==> src/rtl/button_cond_pkg.sv <==
// Shared types and width helpers for the button conditioner.
package button_pkg;

    // Per-channel press tracking states.
    typedef enum logic [1:0] {
        RELEASED,
        PRESSED,
        HELD_LONG
    } btn_state_e;

    // Debounce counter must hold values 0..cycles.
    function automatic int deb_cnt_w(input int cycles);
        return (cycles < 1) ? 1 : $clog2(cycles + 1);
    endfunction

    // Hold counter only ever reaches cycles-2, so $clog2(cycles) bits suffice.
    function automatic int hold_cnt_w(input int cycles);
        return (cycles < 2) ? 1 : $clog2(cycles);
    endfunction

endpackage

==> src/rtl/button_cond_ch.sv <==
// One button channel: synchroniser, polarity fix, debounce and press FSM.
// `release` is a reserved word in SystemVerilog, hence the release_pulse name.
module button_cond_ch
    import button_pkg::*;
#(
    parameter int   SYNC_STAGES     = 3,
    parameter int   DEBOUNCE_CYCLES = 16,
    parameter int   LONG_CYCLES     = 1000,
    parameter logic INVERT          = 1'b0
) (
    input  logic clk,
    input  logic rst_n,
    input  logic in,
    output logic level,
    output logic press,
    output logic release_pulse,
    output logic long_press
);

    localparam int CNT_W  = deb_cnt_w(DEBOUNCE_CYCLES);
    localparam int HOLD_W = hold_cnt_w(LONG_CYCLES);
    localparam logic [CNT_W-1:0]  CNT_LAST  = CNT_W'(DEBOUNCE_CYCLES - 1);
    localparam logic [HOLD_W-1:0] HOLD_LAST = HOLD_W'(LONG_CYCLES - 2);

    logic [SYNC_STAGES-1:0] sync_p;
    logic [SYNC_STAGES-1:0] vld_p;
    logic [CNT_W-1:0]       cnt;
    logic [HOLD_W-1:0]      hold_cnt;
    btn_state_e             state;

    logic s;
    logic flip;
    logic rise_evt;
    logic fall_evt;

    // The valid chain keeps the debouncer idle until the synchroniser holds real
    // pin samples rather than reset zeros, so every channel starts counting at
    // the same point regardless of polarity.
    assign s        = sync_p[SYNC_STAGES-1] ^ INVERT;
    assign flip     = vld_p[SYNC_STAGES-1] && (s != level) && (cnt == CNT_LAST);
    assign rise_evt = flip && s;
    assign fall_evt = flip && !s;

    // Synchroniser stages with a matching fill-valid shift register.
    always_ff @(posedge clk or negedge rst_n) begin
        if (!rst_n) begin
            sync_p <= '0;
            vld_p  <= '0;
        end else begin
            sync_p <= {sync_p[SYNC_STAGES-2:0], in};
            vld_p  <= {vld_p[SYNC_STAGES-2:0], 1'b1};
        end
    end

    // Stability counter: level flips only after DEBOUNCE_CYCLES consecutive differing samples.
    always_ff @(posedge clk or negedge rst_n) begin
        if (!rst_n) begin
            level         <= 1'b0;
            cnt           <= '0;
            press         <= 1'b0;
            release_pulse <= 1'b0;
        end else begin
            press         <= rise_evt;
            release_pulse <= fall_evt;
            if (!vld_p[SYNC_STAGES-1] || (s == level)) begin
                cnt <= '0;
            end else if (flip) begin
                level <= s;
                cnt   <= '0;
            end else begin
                cnt <= cnt + 1'b1;
            end
        end
    end

    // Press tracking FSM; a release on the threshold cycle suppresses long_press.
    always_ff @(posedge clk or negedge rst_n) begin
        if (!rst_n) begin
            state      <= RELEASED;
            hold_cnt   <= '0;
            long_press <= 1'b0;
        end else begin
            long_press <= 1'b0;
            case (state)
                RELEASED: begin
                    if (level && !fall_evt) begin
                        state    <= PRESSED;
                        hold_cnt <= '0;
                    end
                end
                PRESSED: begin
                    if (fall_evt) begin
                        state    <= RELEASED;
                        hold_cnt <= '0;
                    end else if (hold_cnt == HOLD_LAST) begin
                        long_press <= 1'b1;
                        state      <= HELD_LONG;
                    end else begin
                        hold_cnt <= hold_cnt + 1'b1;
                    end
                end
                HELD_LONG: begin
                    if (fall_evt) begin
                        state    <= RELEASED;
                        hold_cnt <= '0;
                    end
                end
                default: begin
                    state    <= RELEASED;
                    hold_cnt <= '0;
                end
            endcase
        end
    end

endmodule

==> src/rtl/button_cond.sv <==
// Multi-channel button conditioner: independent per-channel instances.
module button_cond
    import button_pkg::*;
#(
    parameter int                CHANNELS        = 4,
    parameter int                SYNC_STAGES     = 3,
    parameter int                DEBOUNCE_CYCLES = 16,
    parameter int                LONG_CYCLES     = 1000,
    parameter logic [CHANNELS-1:0] INVERT        = '0
) (
    input  logic                clk,
    input  logic                rst_n,
    input  logic [CHANNELS-1:0] in,
    output logic [CHANNELS-1:0] level,
    output logic [CHANNELS-1:0] press,
    output logic [CHANNELS-1:0] release_pulse,
    output logic [CHANNELS-1:0] long_press
);

    for (genvar i = 0; i < CHANNELS; i++) begin : g_ch
        button_cond_ch #(
            .SYNC_STAGES     (SYNC_STAGES),
            .DEBOUNCE_CYCLES (DEBOUNCE_CYCLES),
            .LONG_CYCLES     (LONG_CYCLES),
            .INVERT          (INVERT[i])
        ) u_ch (
            .clk           (clk),
            .rst_n         (rst_n),
            .in            (in[i]),
            .level         (level[i]),
            .press         (press[i]),
            .release_pulse (release_pulse[i]),
            .long_press    (long_press[i])
        );
    end

endmodule
==> config.mk <==
export PLATFORM = ihp-sg13g2
export DESIGN_NAME = button_cond
export DESIGN_NICKNAME = d
export VERILOG_FILES = /design/src/rtl/button_cond_pkg.sv /design/src/rtl/button_cond_ch.sv /design/src/rtl/button_cond.sv
export SDC_FILE = /design/constraint.sdc
export NUM_CORES = 1
export LEC_CHECK = 0
export BUFFER_PORTS_ARGS = -buffer_cell sg13g2_buf_2
export CORE_MARGIN = 20
export CORE_UTILIZATION = 40
export CTS_CLUSTER_SIZE = 7
export DETAILED_ROUTE_END_ITERATION = 10
export PLACE_DENSITY = 0.61
export SYNTH_ARGS = -nofsm -noshare
export SYNTH_HDL_FRONTEND = slang
export SYNTH_SLANG_ARGS = --single-unit
export TNS_END_PERCENT = 10
==> constraint.sdc <==
create_clock -name clk -period 1.25 [get_ports clk]
set_clock_uncertainty 0.1 [all_clocks]
set_input_delay 0.125 -clock clk [delete_from_list [all_inputs] [get_ports clk]]
set_output_delay 0.125 -clock clk [all_outputs]
set_load 0.05 [all_outputs]
* Yosys cells after proc, flatten, opt, wreduce, memory -nomap -nowiden
Index checks and enable logic that the tools add are counted.
Operators by class: muxes and demuxes 60, reduce and logical (&&, ||, !) cells 52, eq/ne operators 40, $add $sub $neg 8, bitwise logic cells 4
Operator list (number):
- 10-bit 2-to-1 mux | 16
- 10-bit case mux with 3 select lines | 4
- 10-bit by 1-bit adder with 10-bit output (second input constant) | 4
- 10-bit == test (second input constant) | 4
- 5-bit 2-to-1 mux | 8
- 2-bit 2-to-1 mux | 16
- 2-bit case mux with 3 select lines | 4
- 3-bit AND reduction | 8
- 5-bit by 1-bit adder with 5-bit output (second input constant) | 4
- 5-bit by 4-bit == test with 1-bit output (second input constant) | 4
- 1-bit logical AND | 20
- 2-bit by 1-bit != test with 1-bit output (second input constant) | 8
- 1-bit zero test | 12
- 1-bit 2-to-1 mux | 12
- 3-bit by 1-bit != test with 1-bit output (second input constant) | 4
- 3-bit by 2-bit != test with 1-bit output (second input constant) | 4
- 2-bit by 1-bit == test with 1-bit output (second input constant) | 4
- 2-bit == test (second input constant) | 4
- 2-bit zero test | 4
- 2-bit AND reduction | 4
- 1-bit == test | 4
- 1-bit logical OR | 4
- 1-bit != test | 4
- 1-bit inverter | 4
Storage, ports and cells: register bits 108, output and inout bits 16, logic and storage cells 200, input port bits 6

* Longest topological paths before layout
word-level depth 8, depth in mapped cells 8, gate-level depth less buffers 6

* By module
From an unflattened synthesis, not the netlist that was laid out.
Unflattened totals: cell total of the unflattened synthesis 480, area, all modules 8888.1 µm²
Modules (own cells, without submodules):
- button_cond_ch (g_ch[1].u_ch ...) | sequential area each 1322.7 µm², instances 2, area each 2224.3 µm², cells each 121
- button_cond_ch (g_ch[3].u_ch) | sequential area each 1322.7 µm², instances 1, area each 2226.0 µm², cells each 120
- button_cond_ch (g_ch[0].u_ch) | sequential area each 1322.7 µm², instances 1, area each 2213.4 µm², cells each 118

* Worst setup path after synthesis
Ideal clock, no wire load.
path kind register to register, start point register g_ch[2].u_ch.cnt[0], end point register g_ch[2].u_ch.hold_cnt[6], arrival time 1.040 ns, slack -0.023 ns, cell stages (with the launch flop) 8, clock period less this slack 1.273 ns, library setup time 0.134 ns, required time 1.016 ns, buffers on the path 2, path through dfrbpq_1 > nand3_1 > or3_1 > buf_4 > and4_2 > buf_8 > nor3_2 > a21oi_1
Between the ends: cells in the longest elaborated chain, start to end 7, elaborated cells between the ends (all ways) 11, classes of those cells eq/ne (4); mux (2); reduce/logical (5)
RTL lines:
- start: declaration | RTL line button_cond_ch.sv:27 | logic [CNT_W-1:0] cnt;
- start signal: assignment | RTL line button_cond_ch.sv:71 | cnt <= cnt + 1'b1;
- 5-bit by 4-bit == test with 1-bit output * | RTL line button_cond_ch.sv:40 | assign flip = vld_p[SYNC_STAGES-1] && (s != level) && (cnt == CNT_LAST);
- 1-bit logical AND * | RTL line button_cond_ch.sv:40
- 1-bit logical AND * | RTL line button_cond_ch.sv:42 | assign fall_evt = flip && !s;
- 1-bit zero test | RTL line button_cond_ch.sv:86 | if (level && !fall_evt) begin
- 1-bit logical AND | RTL line button_cond_ch.sv:86
- 2-bit by 1-bit != test with 1-bit output (no source line)
- 3-bit AND reduction (no source line)
- end signal: assignment | RTL line button_cond_ch.sv:99 | hold_cnt <= hold_cnt + 1'b1;
- end: declaration | RTL line button_cond_ch.sv:28 | logic [HOLD_W-1:0] hold_cnt;
Mark *: on every way between the ends. The rest lies on a longest branch, timed or not. A chain may end at the register's enable or synchronous reset.

==> summary.md <==
| Metric | Value |
|---|---|
| Syn. warnings | `1` |
| Top-area cell type share of the netlist area | `56.0%` |
| I/O pin count | `22` |
| Via/cell ratio | `5.95` |
| Clock Sinks | `99` |
| Violated checks | `fanout limit, setup timing` |
| Hold/Removal Path Class | `reg2reg` |
| Final net count | `636` |
| DPL Wire Length | `9.71 mm` |
| Leak | `732 nW` |
| Post-Syn Area | `8660 um2` |
| Clock transition at path regs | `0.03 ns` |
| GRT Resource Usage Total | `5.33%` |
| Max-slew violations | `0` |
| Inserted Diodes | `0` |
| TAP cells | `0` |
| Critical Path End Type | `flop` |
| CP startpoint kind | `flop` |
| Final setup fails | `12` |
| Max Fclk | `787 MHz` |
| CTS tree | `built` |
| Gr ovfl total | `0` |
| Slew HR | `90.9%` |
| Finished Layout Cells | `641` |
| Avg WL per Cell | `20.2 um` |
| Crit-path cells | `buf_2 -> nand3b_1 -> or3_1 -> and4_2 -> nor3_2 -> buf_2 -> o21ai_1` |
| Number of antenna violations at the first check in global routing | `0` |
| Setup_tns | `-0.106 ns` |
| Share of layout cells above drive strength 1 | `12.6%` |
| Max VDD drop | `0.0205 V` |
| Total wire length after detailed routing | `13.0 mm` |
| Clock Latency Late Sink | `0.30 ns` |
| Top cell by count, worst path | `buf_2` |
| Max Cap Viol | `0` |
| CP peak stage delay | `0.20 ns` |
| Clock buffer depth | `2` |
| Count of state elements after synthesis | `99` |
| Top cells by count, synth | `dfrbpq_1, inv_1, nor2_1` |
| Final hold violation count | `0` |
| Placed insts | `600` |
| Post-synth top flop | `dfrbpq_1` |
| Starting density of the core | `41.0%` |
| Yosys cell types | `37` |
| Outcome | `finished with violations` |
| Chip width | `187 um` |
| Tcrit/Tclk final | `102%` |
| CP max stage cell | `dfrbpq_2` |
| Port bufs | `21` |
| Worst EP required | `1.33 ns` |
| Crit path max fanout | `5` |
| Area added between synthesis and finish | `20.0%` |
| Placer Congestion | `0.462` |
| Count leader, synth | `dfrbpq_1` |
| Syn Inst Count | `506` |
| Via count | `3814` |
| Total CTS buffers | `17` |
| Crit path DAT | `1.35 ns` |
| Tot Pwr | `7.32 mW` |
| Post-DRT Antenna Nets | `0` |
| Least-Margin Pin Slew | `0.228 ns` |
| Buffers & Inverters on Critical Path | `2` |
| Final worst slack | `-0.0213 ns` |
| DRC | `0` |
| First-pass DRT Iterations | `4` |
| Cell taking the most area after synthesis | `dfrbpq_1` |
| Largest net degree at the start of global routing | `17` |
| Core ar. | `21100 um2` |
| # rows | `38` |
| Syn Area/Cell | `17.1 um2` |
| Worst hold margin | `0.0922 ns` |
| Initial drt markers | `190` |
| Die area | `35000 um2` |
| Chip height | `187 um` |
| Unrepaired setup endpoints after global routing | `yes` |
| Min cycle time layout | `1.27 ns` |
| Root Buffer Master | `buf_8` |
| Pins over their fanout limit | `1` |
| FILL cells | `1182` |
| Vias in the first global route | `3824` |
| Synth top area cells | `dfrbpq_1, nor2_1, nand2_1` |
| Power per cell area | `705 nW/um2` |
| First-pass GRT wire length | `21.9 mm` |
| Synthesized Nets | `512` |
| Crit path kind | `reg2reg` |
| Seq/Total Area, Yosys | `56.0%` |
| CP top delay family | `simple AND/OR/NAND/NOR gates` |
| CTS H-tree lvls | `4` |
[worst paths after layout]
check	startpoint	end	slack, ns	depth (start not counted)
max	g_ch[0].u_ch.vld_p[2]$_DFF_PN0_	g_ch[2].u_ch.hold_cnt[1]$_DFFE_PN0P_	-0.02	7
min	g_ch[0].u_ch.sync_p[0]$_DFF_PN0_	g_ch[0].u_ch.sync_p[1]$_DFF_PN0_	0.09	0
max reg2reg	g_ch[0].u_ch.vld_p[2]$_DFF_PN0_	g_ch[2].u_ch.hold_cnt[1]$_DFFE_PN0P_	-0.02	7
min reg2reg	g_ch[0].u_ch.sync_p[0]$_DFF_PN0_	g_ch[0].u_ch.sync_p[1]$_DFF_PN0_	0.09	0
max in group asynchronous	rst_n	g_ch[0].u_ch.cnt[0]$_DFF_PN0_	0.13	5
min in group asynchronous	rst_n	g_ch[3].u_ch.cnt[1]$_DFF_PN0_	0.32	2
[cells by family (layout without fill, tap and decap cells)]
| logic type | count (synthesis) | count (layout) | share of synthesized area [%] |
|---|---|---|---|
| muxes | 5 | 5 | 1.05 |
| buffers and inverters | 87 | 222 | 7.29 |
| and+or+nand+nor | 215 | 215 | 23.3 |
| DFF | 99 | 99 | 56.0 |
| AOI/OAI and AO/OA | 80 | 80 | 9.11 |
| xor gates and xnor gates | 19 | 19 | 3.18 |
| other | 1 | 1 | 0.0838 |
[sequential cells by signal, indices dropped and copies added (netlist names)]
register	flops
g_ch.u_ch.hold_cnt	40
g_ch.u_ch.cnt	20
g_ch.u_ch.sync_p	12
g_ch.u_ch.state	8
g_ch.u_ch.level	4
g_ch.u_ch.long_press	4
g_ch.u_ch.press	4
g_ch.u_ch.release_pulse	4
g_ch.u_ch.vld_p	3
[stage by stage]
step	setup WS (ns)	util (%)	instance area [um2]
4_1_cts	-0.0330	48.9	10300
2_1_floorplan	-0.000824	-	8660
5_1_grt	-0.104	49.2	10400
3_3_place_gp	-0.0276	44.5	9390
3_5_place_dp	-0.0671	44.5	9400
6_report	-0.0213	49.2	10400
[cell usage in the layout, fill, tap and decap left out, types with 3 or more instances in the layout]
master,synthesis,final
dfrbpq_1,99,96
buf_1,25,91
inv_1,48,61
nor2_1,41,40
buf_2,4,39
nand2_1,38,37
a21oi_1,28,27
o21ai_1,26,26
nor3_1,23,22
nand3_1,20,20
a22oi_1,20,20
buf_16,0,16
nand4_1,15,15
xor2_1,12,12
nand2b_1,11,11
nor4_1,12,11
and2_1,11,11
and4_1,10,10
or2_1,9,9
xnor2_1,7,7
nor2b_1,6,6
and3_1,5,5
mux2_1,5,5
dlygate4sd3_1,0,5
nor3_2,3,4
buf_8,2,4
buf_4,6,4
nand3b_1,3,3
nor4_2,2,3
a221oi_1,3,3
a21o_1,3,3
dfrbpq_2,0,3
[per-layer routing]
metal   routed length [um]  vias to the layer above  global-route usage (%)
Metal1                   -                     2056                       -
Metal2                7190                     1690                    13.7
Metal3                5560                       66                    8.22
Metal4                 207                        2                       0
Metal5                   3                        -                       0
[final cells by class]
cell class,instances,area [um2],area share (%)
sequential,99,4860,46.7
multi-input combinational,319,3200,30.8
timing repair buffer,142,1220,11.8
clock buffer,17,749,7.21
inverter,50,279,2.69
clock inverter,13,70.8,0.681
tie,1,7.26,0.0699
[power breakdown]
part / switching (mW) / internal (mW)
logic: 0.0730 / 0.0455
clock network: 0.945 / 1.95
registers: 0.00754 / 4.31
[repair_timing]
item,in CTS,in global routing
setup buffers,2,4
pin swaps,6,10
endpoints found under the hold margin,5,0
endpoints found under the setup margin,36,40
resized for setup,5,9
hold buffers,5,0
No activity file was read; power rests on OpenSTA's default activity.
